==> src/rtl/spi_reg_pkg.sv <==
// Shared types and constants for the SPI register bank.
// Frame layout: R/W bit, address, data, MSB first.
package spi_reg_pkg;

   typedef enum logic [1:0] {
      IDLE  = 2'd0,
      SHIFT = 2'd1,
      CHECK = 2'd2
   } state_t;

   localparam logic RW_WRITE  = 1'b1;
   localparam logic RW_READ   = 1'b0;
   localparam int   ERR_CNT_W = 8;

   function automatic int frame_width(input int addr_w, input int data_w);
      return 1 + addr_w + data_w;
   endfunction

endpackage

==> src/rtl/spi_sync_edge.sv <==
// Multi-stage synchroniser for an asynchronous input, producing registered
// one-cycle rise and fall pulses in the clk domain.
module spi_sync_edge #(
   parameter int   STAGES = 2,
   parameter logic INIT   = 1'b0
) (
   input  logic clk,
   input  logic rst_n,
   input  logic din,
   output logic rise,
   output logic fall
);

   logic chain_reg [STAGES];
   logic dly_reg;
   logic rise_reg;
   logic fall_reg;

   always_ff @(posedge clk or negedge rst_n) begin
      if (!rst_n) chain_reg[0] <= INIT;
      else        chain_reg[0] <= din;
   end

   genvar gi;
   generate
      for (gi = 1; gi < STAGES; gi++) begin : g_stage
         always_ff @(posedge clk or negedge rst_n) begin
            if (!rst_n) chain_reg[gi] <= INIT;
            else        chain_reg[gi] <= chain_reg[gi-1];
         end
      end
   endgenerate

   // Pulses are registered so they line up with the delayed level in dly_reg.
   always_ff @(posedge clk or negedge rst_n) begin
      if (!rst_n) begin
         dly_reg  <= INIT;
         rise_reg <= 1'b0;
         fall_reg <= 1'b0;
      end else begin
         dly_reg  <= chain_reg[STAGES-1];
         rise_reg <= chain_reg[STAGES-1] & ~dly_reg;
         fall_reg <= ~chain_reg[STAGES-1] & dly_reg;
      end
   end

   assign rise = rise_reg;
   assign fall = fall_reg;

endmodule

==> src/rtl/spi_reg_bank.sv <==
// SPI mode-0 register bank with frame validation and error counting.
// Define SPI_READBACK_EN to return register contents on cipo during read frames.
module spi_reg_bank
   import spi_reg_pkg::*;
#(
   parameter int NUM_REGS    = 5,
   parameter int DATA_W      = 8,
   parameter int ADDR_W      = 7,
   parameter int SYNC_STAGES = 2
) (
   input  logic                         clk,
   input  logic                         rst_n,
   input  logic                         sclk,
   input  logic                         copi,
   input  logic                         ncs,
   output logic                         cipo,
   output logic                         cipo_oe,
   output logic [NUM_REGS*DATA_W-1:0]   regs_q,
   output logic [NUM_REGS-1:0]          wr_strobe,
   output logic                         frame_err,
   output logic [ERR_CNT_W-1:0]         err_count,
   output logic                         busy
);

   localparam int FRAME_W = frame_width(ADDR_W, DATA_W);
   localparam int CNT_W   = $clog2(FRAME_W + 2);
   localparam logic [CNT_W-1:0]  CNT_FULL   = CNT_W'(FRAME_W);
   localparam logic [CNT_W-1:0]  CNT_SAT    = CNT_W'(FRAME_W + 1);
   localparam logic [CNT_W-1:0]  CNT_HDR    = CNT_W'(1 + ADDR_W);
   localparam logic [ADDR_W:0]   NUM_REGS_C = (ADDR_W + 1)'(NUM_REGS);

   logic sclk_rise, sclk_fall, ncs_rise, ncs_fall;
   logic copi_chain_reg [SYNC_STAGES+1];
   logic copi_s;

   spi_sync_edge #(.STAGES(SYNC_STAGES), .INIT(1'b0)) u_sclk_sync (
      .clk(clk), .rst_n(rst_n), .din(sclk), .rise(sclk_rise), .fall(sclk_fall)
   );

   spi_sync_edge #(.STAGES(SYNC_STAGES), .INIT(1'b1)) u_ncs_sync (
      .clk(clk), .rst_n(rst_n), .din(ncs), .rise(ncs_rise), .fall(ncs_fall)
   );

   // One stage longer than the synchroniser so copi aligns with the edge pulses.
   genvar gi;
   generate
      for (gi = 0; gi <= SYNC_STAGES; gi++) begin : g_copi
         always_ff @(posedge clk or negedge rst_n) begin
            if (!rst_n)       copi_chain_reg[gi] <= 1'b0;
            else if (gi == 0) copi_chain_reg[gi] <= copi;
            else              copi_chain_reg[gi] <= copi_chain_reg[(gi == 0) ? 0 : gi-1];
         end
      end
   endgenerate
   assign copi_s = copi_chain_reg[SYNC_STAGES];

   state_t                    state_reg, state_next;
   logic [CNT_W-1:0]          count_reg, count_next;
   logic [FRAME_W-1:0]        shift_reg, shift_next;
   logic                      pending_reg, pending_next;
   logic                      wr_en, err_en;
   logic                      frame_rw;
   logic [ADDR_W-1:0]         frame_addr;
   logic [DATA_W-1:0]         frame_data;
   logic                      addr_ok;
   logic                      frame_err_reg;
   logic [ERR_CNT_W-1:0]      err_count_reg;
   logic [DATA_W-1:0]         regs_arr [NUM_REGS];
   logic                      strobe_reg [NUM_REGS];

   assign frame_rw   = shift_reg[FRAME_W-1];
   assign frame_addr = shift_reg[DATA_W +: ADDR_W];
   assign frame_data = shift_reg[DATA_W-1:0];
   assign addr_ok    = {1'b0, frame_addr} < NUM_REGS_C;

   always_comb begin
      state_next   = state_reg;
      count_next   = count_reg;
      shift_next   = shift_reg;
      pending_next = pending_reg;
      wr_en        = 1'b0;
      err_en       = 1'b0;
      case (state_reg)
         IDLE: begin
            if (ncs_fall || pending_reg) begin
               state_next   = SHIFT;
               count_next   = '0;
               shift_next   = '0;
               pending_next = 1'b0;
            end
         end
         SHIFT: begin
            // A simultaneous ncs rise ends the frame and drops the sclk bit.
            if (ncs_rise) begin
               state_next = CHECK;
            end else if (sclk_rise && count_reg != CNT_SAT) begin
               count_next = count_reg + 1'b1;
               if (count_reg != CNT_FULL)
                  shift_next = {shift_reg[FRAME_W-2:0], copi_s};
            end
         end
         CHECK: begin
            state_next = IDLE;
            if (ncs_fall) pending_next = 1'b1;
            if (count_reg == CNT_FULL) begin
               if (frame_rw == RW_WRITE) begin
                  if (addr_ok) wr_en  = 1'b1;
                  else         err_en = 1'b1;
               end
            end else if (count_reg != '0) begin
               err_en = 1'b1;
            end
         end
         default: state_next = IDLE;
      endcase
   end

   always_ff @(posedge clk or negedge rst_n) begin
      if (!rst_n) begin
         state_reg     <= IDLE;
         count_reg     <= '0;
         shift_reg     <= '0;
         pending_reg   <= 1'b0;
         frame_err_reg <= 1'b0;
         err_count_reg <= '0;
      end else begin
         state_reg     <= state_next;
         count_reg     <= count_next;
         shift_reg     <= shift_next;
         pending_reg   <= pending_next;
         frame_err_reg <= err_en;
         if (err_en && err_count_reg != {ERR_CNT_W{1'b1}})
            err_count_reg <= err_count_reg + 1'b1;
      end
   end

   generate
      for (gi = 0; gi < NUM_REGS; gi++) begin : g_reg
         always_ff @(posedge clk or negedge rst_n) begin
            if (!rst_n) begin
               regs_arr[gi]   <= '0;
               strobe_reg[gi] <= 1'b0;
            end else begin
               strobe_reg[gi] <= wr_en && (frame_addr == ADDR_W'(gi));
               if (wr_en && (frame_addr == ADDR_W'(gi)))
                  regs_arr[gi] <= frame_data;
            end
         end
         assign regs_q[gi*DATA_W +: DATA_W] = regs_arr[gi];
         assign wr_strobe[gi]               = strobe_reg[gi];
      end
   endgenerate

   assign frame_err = frame_err_reg;
   assign err_count = err_count_reg;
   assign busy      = (state_reg != IDLE);

`ifdef SPI_READBACK_EN
   logic              rw_reg, loaded_reg, cipo_reg;
   logic [DATA_W-1:0] out_shift_reg, rd_data;
   logic              oe_int;

   // Once the header is in, its address sits in the low bits of the shifter.
   always_comb begin
      rd_data = '0;
      for (int i = 0; i < NUM_REGS; i++)
         if (shift_reg[ADDR_W-1:0] == ADDR_W'(i)) rd_data = regs_arr[i];
   end

   assign oe_int = (state_reg == SHIFT) && (rw_reg == RW_READ) && (count_reg >= CNT_HDR);

   always_ff @(posedge clk or negedge rst_n) begin
      if (!rst_n) begin
         rw_reg        <= RW_WRITE;
         loaded_reg    <= 1'b0;
         cipo_reg      <= 1'b0;
         out_shift_reg <= '0;
      end else begin
         if (state_reg == IDLE && state_next == SHIFT) begin
            rw_reg     <= RW_WRITE;
            loaded_reg <= 1'b0;
            cipo_reg   <= 1'b0;
         end
         if (state_reg == SHIFT && sclk_rise && !ncs_rise && count_reg == '0)
            rw_reg <= copi_s;
         if (state_reg == SHIFT && count_reg == CNT_HDR && rw_reg == RW_READ && !loaded_reg) begin
            out_shift_reg <= rd_data;
            loaded_reg    <= 1'b1;
         end else if (oe_int && sclk_fall) begin
            cipo_reg      <= out_shift_reg[DATA_W-1];
            out_shift_reg <= out_shift_reg << 1;
         end
         if (state_reg == CHECK) cipo_reg <= 1'b0;
      end
   end

   assign cipo    = cipo_reg;
   assign cipo_oe = oe_int;
`else
   logic unused_sclk_fall;
   assign unused_sclk_fall = sclk_fall;
   assign cipo    = 1'b0;
   assign cipo_oe = 1'b0;
`endif

endmodule

==> config.mk <==
export PLATFORM = asap7
export DESIGN_NAME = spi_reg_bank
export DESIGN_NICKNAME = d
export VERILOG_FILES = /design/src/rtl/spi_reg_pkg.sv /design/src/rtl/spi_sync_edge.sv /design/src/rtl/spi_reg_bank.sv
export SDC_FILE = /design/constraint.sdc
export NUM_CORES = 1
export LEC_CHECK = 0
export BUFFER_PORTS_ARGS = -buffer_cell BUFx4_ASAP7_75t_R
export CAP_MARGIN = 15
export CORE_MARGIN = 0.75
export CORE_UTILIZATION = 40
export CORNER = TC
export DETAILED_ROUTE_END_ITERATION = 16
export PLACE_DENSITY = 0.62
export SYNTH_ARGS = -nofsm -noshare
export SYNTH_HDL_FRONTEND = slang
export SYNTH_SLANG_ARGS = --single-unit
==> constraint.sdc <==
# times in ps, capacitances in fF
create_clock -name clk -period 280 [get_ports clk]
set_clock_uncertainty 5 [all_clocks]
set_input_delay 28 -clock clk [delete_from_list [all_inputs] [get_ports clk]]
set_output_delay 28 -clock clk [all_outputs]
set_load 3 [all_outputs]
Yosys cells after proc, flatten, opt, wreduce, memory -nomap -nowiden
Cells that the tools add are included.
{ "totals": {"register_bits": 90, "out_inout_bits": 57, "elab_cells": 95} }
{ "op_classes": {"addsub": 2, "magnitude_cmp": 1, "eq_ne": 16, "muxes": 24, "bitwise_logic": 6, "n_reduce_logical": 18} }
{ "op_table": {"columns": ["cell", "count"], "rows": [
  ["$mux W16", 4],
  ["$pmux W16 S2", 1],
  ["$mux W5", 3],
  ["$eq A7 B2 Y1 const B", 2],
  ["$mux W1", 11],
  ["$ne A5 B5 Y1 const B", 2],
  ["$pmux W5 S2", 1],
  ["$add A8 B1 Y8 const B", 1],
  ["$ne A2 B2 Y1 const B", 4],
  ["$ne A8 B8 Y1 const B", 1],
  ["$eq A7 B1 Y1 const B", 1],
  ["$eq A7 B3 Y1 const B", 1],
  ["$logic_and A1 B1 Y1", 7],
  ["$logic_not A7 Y1", 1],
  ["$lt A7 B3 Y1 const B", 1],
  ["$reduce_bool A2 Y1", 3],
  ["$add A5 B1 Y5 const B", 1],
  ["$eq A5 B5 Y1 const B", 1],
  ["$reduce_and A5 Y1", 1],
  ["$reduce_bool A5 Y1", 1],
  ["$mux W2", 2],
  ["$ne A2 B1 Y1 const B", 2],
  ["$pmux W2 S2", 1],
  ["$reduce_and A4 Y1", 1],
  ["9 further kinds", 13]
]} }

Logic depth before layout (Yosys ltp)
Gate-level depths: netlist of run 1.
{ "logic_depth": {"ltp_word": 6, "depth_mapped": 8, "mapped_depth_nobuf": 5} }

By module
A second synthesis of run 1 with hierarchy kept.
{ "hier_totals": {"hier_cells": 387, "hier_area_um2": 61.017} }
{ "by_module_without_submodules": {"columns": ["mod", "instances", "cells_per_inst", "area_each_um2", "seq_area_each_um2"], "rows": [
  ["spi_reg_bank", 1, 363, 56.235, 30.705],
  ["spi_sync_edge", 2, 12, 2.391, 1.895]
]} }

Worst setup path before layout of run 1
OpenSTA, ideal clock, no wires.
{ "synth_timing": {"kind": "register -> register", "startpoint": "register count_reg[3]", "endpoint": "register err_count_reg[3] (netlist: err_count[3])", "setup_time_ps": 28.2, "arrival_ps": 257.5, "t_required_ps": 246.8, "setup_slack_ps": -10.8, "stages_incl_launch_ff": 7, "path_buffers": 1, "period_less_slack_ps": 290.8, "cell_sequence": "DFFASRHQNx1 > NAND3x2 > NOR2x1 > OA33x2 > BUFx6f > OR5x1 > XNOR2x1"} }
{ "synth_via": {"elab_chain_cells": 5, "elab_cells_between_ends": 6, "cone_classes": "eq/ne (1); mux (3); reduce/logical (2)"} }
{ "synth_lines": {"columns": ["item", "line", "source"], "rows": [
  ["start: declaration", "spi_reg_bank.sv:58", "logic [CNT_W-1:0] count_reg, count_next;"],
  ["start signal: assignment", "spi_reg_bank.sv:128", "count_reg <= count_next;"],
  ["$reduce_bool A5 Y1", "spi_reg_bank.sv:110", "end else if (count_reg != '0) begin"],
  ["$mux W1", "spi_reg_bank.sv:110", null],
  ["$mux W1 *", "spi_reg_bank.sv:105", "if (count_reg == CNT_FULL) begin"],
  ["$mux W1 *", "spi_reg_bank.sv:83", "case (state_reg)"],
  ["$logic_and A1 B1 Y1 *", "spi_reg_bank.sv:132", "if (err_en && err_count_reg != {ERR_CNT_W{1'b1}})"],
  ["end signal: assignment", "spi_reg_bank.sv:133", "err_count_reg <= err_count_reg + 1'b1;"],
  ["end: declaration", "spi_reg_bank.sv:67", "logic [ERR_CNT_W-1:0] err_count_reg;"]
]} }
Every way passes the cells marked *; elsewhere a longest branch is shown, timed or not.
A chain may end at the register's enable or synchronous reset.

Worst setup path in the final report of run 1
{ "layout_timing": {"startpoint": "register shift_reg[13]", "endpoint": "register regs_arr, in the netlist regs_q[17]"} }
{ "layout_via": {"elab_chain_cells": 6, "elab_cells_between_ends": 7, "cone_classes": "order compare (1); eq/ne (1); mux (4); reduce/logical (1)"} }
{ "layout_lines": {"columns": ["item", "line", "source"], "rows": [
  ["start: declaration", "spi_reg_bank.sv:59", "logic [FRAME_W-1:0] shift_reg, shift_next;"],
  ["start signal: assignment", "spi_reg_bank.sv:129", "shift_reg <= shift_next;"],
  ["$lt A7 B3 Y1", "spi_reg_bank.sv:74", "assign addr_ok = {1'b0, frame_addr} < NUM_REGS_C;"],
  ["$mux W1", "spi_reg_bank.sv:107", "if (addr_ok) wr_en = 1'b1;"],
  ["$mux W1", "spi_reg_bank.sv:106", "if (frame_rw == RW_WRITE) begin"],
  ["$mux W1", "spi_reg_bank.sv:105", null],
  ["$mux W1", "spi_reg_bank.sv:83", null],
  ["$logic_and A1 B1 Y1 *", "spi_reg_bank.sv:145", "if (wr_en && (frame_addr == ADDR_W'(gi)))"],
  ["end signal: indexed assignment", "spi_reg_bank.sv:146", "regs_arr[gi] <= frame_data;"],
  ["end: declaration", "spi_reg_bank.sv:68", "logic [DATA_W-1:0] regs_arr [NUM_REGS];"]
]} }
Marked as above.

==> flow_metrics.env, run 1 <==
export IMPL_clk_latency_ps=66
export IMPL_fmax_ghz=3.62
export IMPL_setup_viol=0
export IMPL_crit_type="flop to flop"
export IMPL_synth_compound_area_share_pct=14.5
export IMPL_fin_crit_ps=276
export IMPL_diodes=0
export IMPL_h_tree_depth=3
export IMPL_drv_slew=0
export IMPL_m3_usage_pct=14.0
export IMPL_holdCritPathClass="primary input to asynchronous set/reset pin"
export IMPL_die_w_um=13.8
export IMPL_arrival_ps=318
export IMPL_root_buffer="BUFx4"
export IMPL_dr_pass1_iters=2
export IMPL_rsz0062_at_grt="yes"
export IMPL_placedInstanceArea_um2=73.9
export IMPL_peakVddDrop_mv=3.31
export IMPL_clock_sinks=90
export IMPL_m4WireLength_um=66
export IMPL_slew_headroom_pct=40.7
export IMPL_cp_required_ps=321
export IMPL_grt_max_degree=42
export IMPL_grt_pass1_vias=3645
export IMPL_gp_congestion=0.536
export IMPL_grt_pass1_wl_um=1760
export IMPL_ant_nets=0
export IMPL_via_per_inst=5.81
export IMPL_drc=0
export IMPL_vias=3858
export IMPL_yosys_warnings=1
export IMPL_wl_um=1070
export IMPL_synthCells=388
export IMPL_synth_avg_cell_area_um2=0.157
export IMPL_port_buffer_count=59
export IMPL_cts_tree="done"
export IMPL_cts_buffers_inserted=9
export IMPL_synthAdderAreaFrac_pct=0
export IMPL_yosysUniqueCellTypes=33
export IMPL_use_m4_pct=1.97
export IMPL_dp_hpwl_um=765
export IMPL_clk_pin_slew_ps=27
export IMPL_wl_per_cell_um=1.61
export IMPL_final_cell_mix="DFFASRHQNx1 (90), TIEHIx1 (90), INVx1 (69), BUFx4 (68)"
export IMPL_tns_ps=0
export IMPL_p_leak_nw=64.4
export IMPL_startpoint_type="flop"
export IMPL_netlist_area_um2=60.9
export IMPL_dp_cells=632
export IMPL_m2_usage_pct=16.6
export IMPL_tightest_slew_ps=190
export IMPL_status="complete, no violations"
export IMPL_first_iter_violations=63
export IMPL_drive_gt1_share_pct=34.0
export IMPL_worst_setup_path_end_kind="flop"
export IMPL_path_max_fanout=8
export IMPL_synth_xor_area_share_pct=1.10
export IMPL_n_fill_cell=799
export IMPL_whs_ps=4.79
export IMPL_finalCritPeriodShare_pct=98.7
export IMPL_area_growth_pct=26.7
export IMPL_grtUsageTotal_pct=7.24
export IMPL_initial_core_util_pct=40.7
export IMPL_core_region_area_um2=150
export IMPL_clock_path_buffers=2
export IMPL_final_area_um2=77.2
export IMPL_drv_cap=0
export IMPL_synth_simple_gate_area_share_pct=18.5
export IMPL_wl_m2_um=440
export IMPL_nNetsFinal=574
export IMPL_fp_dieH_um=13.8
export IMPL_ios=62
export IMPL_synth_comb_area_leader="simple AND/OR/NAND/NOR gates"
export IMPL_p_total_mw=0.816
export IMPL_fin_cells=664
export IMPL_synth_seq_cells=90
export IMPL_hold_viol=0
export IMPL_busiest_layer="M2"
export IMPL_p_per_area_nw_per_um2=10600
export IMPL_m3_length_um=524
export IMPL_gr_total_overflow=0
export IMPL_rows=45
export IMPL_design_die_area_um2=191
export IMPL_largest_reg_flops=40
export IMPL_ys_seq_area_share_pct=56.0
-- critical path, cell delays in order (launching register included) --
cell and delay (ps):
DFFASRHQNx1 75, NAND3x1 14, OR5x1 51, OR5x2 69, AND2x2 31, AOI21x1 12
-- path summary, 6_finish.rpt --
check                                  start  cells after the start  slack, ps                       end
hold reg to reg            copi_chain_reg[1]                      1         39                    copi_s
hold / removal                         rst_n                      4          5   u_ncs_sync.chain_reg[1]
setup / recovery               shift_reg[13]                      5          4                regs_q[17]
setup reg to reg               shift_reg[13]                      5          4                regs_q[17]
max in group asynchronous              rst_n                      5        155              count_reg[3]
min in group clk                        sclk                      4         13  u_sclk_sync.chain_reg[1]
-- synth_stat cells (all sizes together) --
library cell	n	area (um^2)
OA211	1	0.117
AND4	5	0.510
OR3	19	1.66
NOR2	8	0.700
NAND2	33	2.89
BUF	28	2.70
OA31	1	0.219
TIEHI	1	0.0437
OA33	1	0.146
AOI22	1	0.146
AO21	3	0.262
TIELO	1	0.0437
XNOR2	4	0.671
OR4	1	0.102
AND5	3	0.875
OAI22	4	0.583
OAI21	17	1.98
AND3	13	1.14
OR2	2	0.175
AOI21	17	1.98
DFFASRHQN	90	34.1
AND2	22	1.92
OA21	33	3.37
NAND3	3	0.612
INV	71	3.22
OR5	6	0.700
-- logic make-up after synthesis --
kind of cell,after synthesis
simple gates,115
buf+inv,99
flops,90
compound gates,78
xor+xnor,4
other cells,2
-- power by group --
| part | internal (mW) | switching (mW) | total [mW] | leakage (nW) |
|---|---|---|---|---|
| logic | 0.117 | 0.161 | 0.278 | 49.0 |
| clock network | 0.102 | 0.127 | 0.230 | 2.17 |
| registers | 0.270 | 0.0382 | 0.308 | 13.2 |
-- final cells by class --
type | instances | area [um^2] | area share (%)
Sequential cell | 90 | 34.1 | 44.2
Multi-Input combinational cell | 197 | 20.8 | 27.0
Timing Repair Buffer | 108 | 10.6 | 13.7
Tie cell | 92 | 4.02 | 5.22
Inverter | 71 | 3.22 | 4.18
Tap cell | 90 | 2.62 | 3.40
Clock buffer | 13 | 1.52 | 1.97
Clock inverter | 3 | 0.262 | 0.340
-- stage by stage --
| step | setup slack, ps | utilization (%) |
|---|---|---|
| 4_1_cts | -1.47 | 51.4 |
| 6_report | 3.54 | 51.6 |
| 3_3_place_gp | -2.32 | 49.4 |
| 3_5_place_dp | -7.31 | 49.4 |
| 2_1_floorplan | -4.37 | - |
| 5_1_grt | -3.44 | 51.6 |
-- layer usage --
| metal | up-vias | part of all wire, % |
|---|---|---|
| M1 | 1494 | - |
| M2 | 2144 | 41 |
| M3 | 178 | 49 |
| M4 | 42 | 6.2 |
| M5 | 0 | 3.4 |
| M6 | 0 | 0 |
| M7 | - | 0 |
-- timing repair --
action                     CTS  global route
setup buffers                2             1
setup endpoints to repair   24            23
gates cloned                 0             0
pin swaps                    3             9
hold endpoints to repair    44             0
gates resized for setup      0             4
hold buffers                13             0
No activity file was read; power rests on OpenSTA's default activity.
==> run 2, diff against run 1 <==
- SYNTH_HIERARCHICAL: unset -> 1
- SYNTH_MINIMUM_KEEP_SIZE: unset -> 0
==> run 2 against run 1 <==
Die area shrank 0.55%. Critical path depth rose by 2. Non-clock buffer count fell by 9. Count of clock-buffer cells in the layout unchanged. Utilization decreased by 1.3 points. Worst setup slack gained 5.3 ps. Critical path type unchanged. Critical endpoint is now count_reg[4].
==> flow_metrics.env, run 2 <==
export IMPL_drv_cap=0
export IMPL_swShare_pct=38.2
export IMPL_final_cell_mix="DFFASRHQNx1 (90), TIEHIx1 (90), INVx1 (75), BUFx4 (68), NAND2x1 (45)"
export IMPL_clock_sinks=90
export IMPL_holdCritPathClass="primary input to flop"
export IMPL_grt_max_degree=57
export IMPL_p_switching_mw=0.258
export IMPL_arrival_ps=315
export IMPL_comb_power_share_pct=25.7
export IMPL_crit_type="flop to flop"
export IMPL_cts_buffers_inserted=9
export IMPL_cts_tree="done"
export IMPL_clk_latency_ps=66
export IMPL_fin_crit_ps=271
export IMPL_place_ws_ps=11.1
export IMPL_startpoint_type="flop"
export IMPL_wl_um=1040
export IMPL_internal_power_mw=0.418
export IMPL_slowest_stage="DFFASRHQNx1"
export IMPL_wl_per_cell_um=1.60
export IMPL_via_per_inst=6.06
export IMPL_p_leak_nw=62.8
export IMPL_finalCritPeriodShare_pct=96.9
export IMPL_ios=62
export IMPL_nNetsFinal=560
export IMPL_path_cells="BUFx3 > INVx3 > AND5x1 > OA31x2 > BUFx3 > AO21x1 > OA21x2"
export IMPL_port_buffer_count=59
export IMPL_largest_reg_flops=40
export IMPL_synth_avg_cell_area_um2=0.158
export IMPL_fp_dieH_um=13.8
export IMPL_root_buffer="BUFx4"
export IMPL_drv_slew=0
export IMPL_gp_congestion=0.544
export IMPL_drive_gt1_share_pct=32.1
export IMPL_cp_required_ps=324
export IMPL_whs_ps=12.5
export IMPL_m3_length_um=511
export IMPL_setup_viol=0
export IMPL_status="complete, no violations"
export IMPL_drc=0
export IMPL_setup_slack_ps=8.82
export IMPL_worst_setup_path_end_kind="flop"
export IMPL_synthCells=384
export IMPL_m4WireLength_um=73
export IMPL_tightest_slew_ps=157
export IMPL_gr_total_overflow=0
export IMPL_netlist_area_um2=60.5
export IMPL_hold_viol=0
export IMPL_fmax_ghz=3.69
export IMPL_first_iter_violations=109
export IMPL_p_total_mw=0.676
export IMPL_diodes=0
export IMPL_clkPwrFrac_pct=33.3
export IMPL_initial_core_util_pct=40.6
export IMPL_seq_power_share_pct=41.1
export IMPL_p_per_area_nw_per_um2=9030
export IMPL_clock_path_buffers=2
export IMPL_vias=3938
export IMPL_clk_pin_slew_ps=27
export IMPL_grt_pass1_vias=3746
export IMPL_grt_pass1_wl_um=1730
export IMPL_design_die_area_um2=190
export IMPL_peakVddDrop_mv=2.52
export IMPL_fin_util_pct=50.3
export IMPL_crit_path_frequent_cell="BUFx3"
export IMPL_ant_nets=0
export IMPL_rsz0062_at_grt="no"
export IMPL_dp_cells=623
export IMPL_slowest_delay_ps=65
export IMPL_yosys_warnings=34
export IMPL_fin_cells=650
export IMPL_path_max_fanout=10
export IMPL_wl_m2_um=414
export IMPL_dr_pass1_iters=4
export IMPL_h_tree_depth=3
export IMPL_die_w_um=13.8
export IMPL_core_region_area_um2=149
export IMPL_grtUsageTotal_pct=7.05
export IMPL_rows=45
export IMPL_dp_hpwl_um=746
export IMPL_slew_headroom_pct=50.8
export IMPL_area_growth_pct=23.8
run 2: cell count changes in the layout (fill, tap and decap cells not counted), sizes merged, moves of 6 or more:
cell,previous run,this run
NAND2,33,45
NOR2,8,1
AOI21,17,1
INV,74,81
AND2,22,7
OR4,1,7
AO21,3,12
OA21,33,44
BUF,121,112
OR3,19,4
OAI22,4,11
run 2: final timing paths:
kind,from,end,slack [ps],depth (start not counted)
max,count_reg[0],count_reg[4],9,7
min,sclk,u_sclk_sync/chain_reg[1],12,4
max reg2reg,count_reg[0],count_reg[4],9,7
min reg2reg,copi_chain_reg[2],copi_chain_reg[1],39,1
max in group asynchronous,rst_n,regs_q[35],163,4
min in group asynchronous,rst_n,shift_reg[2],14,3
run 2: layout make-up:
| class | count | area, um^2 |
|---|---|---|
| clock buffers | 13 | 1.44 |
| well taps | 90 | 2.62 |
| flip-flops and latches | 90 | 34.1 |
| repair buffers | 99 | 9.77 |
| multi-input cells | 185 | 19.1 |
| fillers | 795 | 74.1 |
| clock inverters | 3 | 0.262 |
| tie cells | 92 | 4.02 |
| inverters | 78 | 3.53 |
run 2: power groups by stage:
stage	combinational [mW]	clock (mW)	sequential (mW)
final	0.174	0.225	0.278
after global routing	0.183	0.240	0.280
after CTS	0.172	0.228	0.278
after detailed placement	0.169	0	0.286
after global placement	0.167	0	0.286
after floorplan	0.124	0	0.280
run 2: timing repair:
item | in CTS | in global routing
gates resized for setup | 0 | 2
setup endpoints to repair | 0 | 26
hold buffers | 10 | 1
hold endpoints to repair | 54 | 16
setup buffers | 0 | 0
run 2: worst max-delay path, delay by kind of cell (launching register included):
kind                   cells  cell delay, ps
buffers and inverters      3              68
AO/OA/AOI/OAI              3              73
flip-flops                 1              65
AND/OR/NAND/NOR            1              42
run 2: layer usage:
layer	GRT usage [%]	part of all wire, %	up-vias
M7	0	0	-
M6	0	0	0
M1	-	-	1464
M2	15.9	40	2237
M4	2.20	7.0	49
M3	13.7	49	188
M5	2.85	3.6	0
run 2: metrics by stage:
step / area, um^2 / TNS (ps)
finish: 74.9 / 0
global route: 74.9 / 0
CTS: 74.8 / 0
detailed placement: 72.3 / 0
global placement: 72.3 / 0
floorplan: 64.4 / -30.6
==> run 3, diff against run 2 <==
- CORE_UTILIZATION: 40 -> 45
- PLACE_DENSITY: 0.62 -> 0.65
- clock period: 280 -> 250 ps (I/O delays scaled with it)
==> run 3 against run 2 <==
The run now ends with setup timing unresolved. Sequential cell count unchanged. Fmax increased by 4.6%. First-iteration DRC count decreased by 24%. Combinational power increased by 36%. Count of clock-buffer cells in the layout decreased by 1. Hold slack got worse by 8.2 ps. Worst setup slack got worse by 18 ps. Sequential power increased by 14%. Register-to-register slack got worse by 18 ps. Via count increased by 3.1%. Utilization increased by 12 points. Non-clock buffer count increased by 33.
==> flow_metrics.env, run 3 (synthesis results as in run 2) <==
export IMPL_root_buffer="BUFx4"
export IMPL_nNetsFinal=593
export IMPL_ant_nets=0
export IMPL_status="complete, but fails checks"
export IMPL_placedInstanceArea_um2=73.8
export IMPL_violations="setup timing"
export IMPL_setup_viol=47
export IMPL_fin_cells=676
export IMPL_slowest_stage="DFFASRHQNx1"
export IMPL_clk_pin_slew_ps=26
export IMPL_p_total_mw=0.804
export IMPL_via_per_inst=6.01
export IMPL_startpoint_type="flop"
export IMPL_grt_max_degree=34
export IMPL_port_buffer_count=59
export IMPL_ios=62
export IMPL_clock_path_buffers=2
export IMPL_dp_cells=635
export IMPL_slowest_delay_ps=76
export IMPL_rows=42
export IMPL_die_w_um=13.1
export IMPL_drv_cap=0
export IMPL_path_max_fanout=8
export IMPL_n_fill_cell=681
export IMPL_holdCritPathClass="primary input to asynchronous set/reset pin"
export IMPL_critPathCapture="regs_q[21]"
export IMPL_reg2reg_depth=6
export IMPL_dr_pass1_iters=3
export IMPL_critical_path_top_delay_family="simple AND/OR/NAND/NOR gates"
export IMPL_clock_sinks=90
export IMPL_design_die_area_um2=171
export IMPL_worst_setup_path_end_kind="flop"
export IMPL_final_cell_mix="DFFASRHQNx1 (90), TIEHIx1 (90), INVx1 (74), BUFx4 (68), BUFx3 (46)"
export IMPL_clk_latency_ps=65
export IMPL_path_cells="BUFx3 > AND5x2 > AND3x4 > BUFx12f > NAND2x1 > OA21x2"
export IMPL_finalCritPeriodShare_pct=104
export IMPL_drive_gt1_share_pct=42.2
export IMPL_grt_pass1_vias=3867
export IMPL_rsz0062_at_grt="yes"
export IMPL_grt_pass1_wl_um=1810
export IMPL_r2r_end="regs_q[21]"
export IMPL_cp_required_ps=294
export IMPL_gp_congestion=0.553
export IMPL_tns_ps=-325
export IMPL_core_region_area_um2=131
export IMPL_crit_cells=6
export IMPL_place_ws_ps=-12.2
export IMPL_h_tree_depth=3
export IMPL_largest_reg_flops=40
export IMPL_wl_um=1100
export IMPL_vias=4061
export IMPL_fin_util_pct=61.9
export IMPL_fmax_ghz=3.86
export IMPL_tightest_slew_ps=158
export IMPL_r2r_slack_ps=-9
export IMPL_fp_dieH_um=13.1
export IMPL_first_iter_violations=83
export IMPL_fin_crit_ps=259
export IMPL_initial_core_util_pct=46.2
export IMPL_drc=0
export IMPL_p_leak_nw=75.5
export IMPL_crit_type="flop to flop"
export IMPL_setup_slack_ps=-9.33
export IMPL_arrival_ps=303
export IMPL_cts_tree="done"
export IMPL_whs_ps=4.32
export IMPL_wl_per_cell_um=1.63
export IMPL_dp_hpwl_um=766
export IMPL_r2r_start="state_reg[0]"
export IMPL_hold_viol=0
export IMPL_drv_slew=0
export IMPL_area_growth_pct=34.0
export IMPL_diodes=0
export IMPL_final_area_um2=81.1
export IMPL_cts_buffers_inserted=9
export IMPL_slew_headroom_pct=50.5
export IMPL_critical_path_startpoint="state_reg[0]"
export IMPL_p_per_area_nw_per_um2=9920
export IMPL_multiInputGateArea_um2=21.8
export IMPL_gr_total_overflow=0
export IMPL_grtUsageTotal_pct=8.52
export IMPL_peakVddDrop_mv=4.15
export IMPL_register_area_um2=34.1
export IMPL_critical_path_buf_inv_count=2
run 3: changes by cell type in the layout (fill, tap and decap cells not counted), moves of 2 or more:
| cell | previous run | this run |
|---|---|---|
| AND3x1 | 15 | 9 |
| AND3x4 | 0 | 4 |
| AND3x2 | 0 | 2 |
| NAND2x1 | 45 | 19 |
| INVx2 | 0 | 2 |
| AND5x1 | 6 | 3 |
| AND5x2 | 1 | 4 |
| BUFx3 | 22 | 46 |
| BUFx6f | 7 | 9 |
| BUFx12f | 0 | 4 |
| NAND2x2 | 0 | 26 |
run 3: timing repair:
action,in CTS,in global routing
pin swaps,24,11
cloned,6,0
resized for setup,50,11
setup endpoints to repair,63,69
hold endpoints to repair,39,0
setup buffers,5,2
hold buffers,13,0
run 3: worst min path at each step:
| stage | cells after the start | startpoint | slack (ps) | to |
|---|---|---|---|---|
| 3_5_place_dp | 1 | ncs | 33 | u_ncs_sync/chain_reg[1] |
| 5_1_grt | 4 | rst_n | 3 | u_ncs_sync/chain_reg[0] |
| 2_1_floorplan | 0 | rst_n | -7 | u_ncs_sync/chain_reg[0] |
| 3_3_place_gp | 1 | copi | 33 | copi_chain_reg[2] |
| 4_1_cts | 4 | rst_n | 1 | u_ncs_sync/chain_reg[0] |
| 6_report | 4 | rst_n | 4 | u_ncs_sync/dly_reg |
run 3: tightest hold or removal path, delay by kind of cell:
kind	cells	cell delay [ps]
buf+inv	4	74
run 3: area by class of cell:
cell class / count / share of cell area (%)
clock buffers: 12 / 1.69
tie cells: 92 / 4.96
flip-flops and latches: 90 / 42.1
well taps: 84 / 3.02
clock inverters: 3 / 0.342
inverters: 78 / 4.35
multi-input cells: 185 / 26.9
repair buffers: 132 / 16.6
run 3: where the power goes:
part / leakage (nW) / total (mW) / switching, mW / internal (mW)
Clock: 2.02 / 0.249 / 0.144 / 0.106
Sequential: 13.1 / 0.318 / 0.0359 / 0.282
Combinational: 60.3 / 0.236 / 0.128 / 0.108
Total: 75.5 / 0.804 / 0.308 / 0.496
run 3: per-layer routing:
| metal | vias to the layer above | wire length [um] | GRT usage (%) |
|---|---|---|---|
| M1 | 1528 | - | - |
| M2 | 2270 | 421 | 19.4 |
| M3 | 219 | 556 | 17.1 |
| M4 | 44 | 91 | 2.38 |
| M5 | 0 | 36 | 3.04 |
| M6 | 0 | 0 | 0 |
| M7 | - | 0 | 0 |
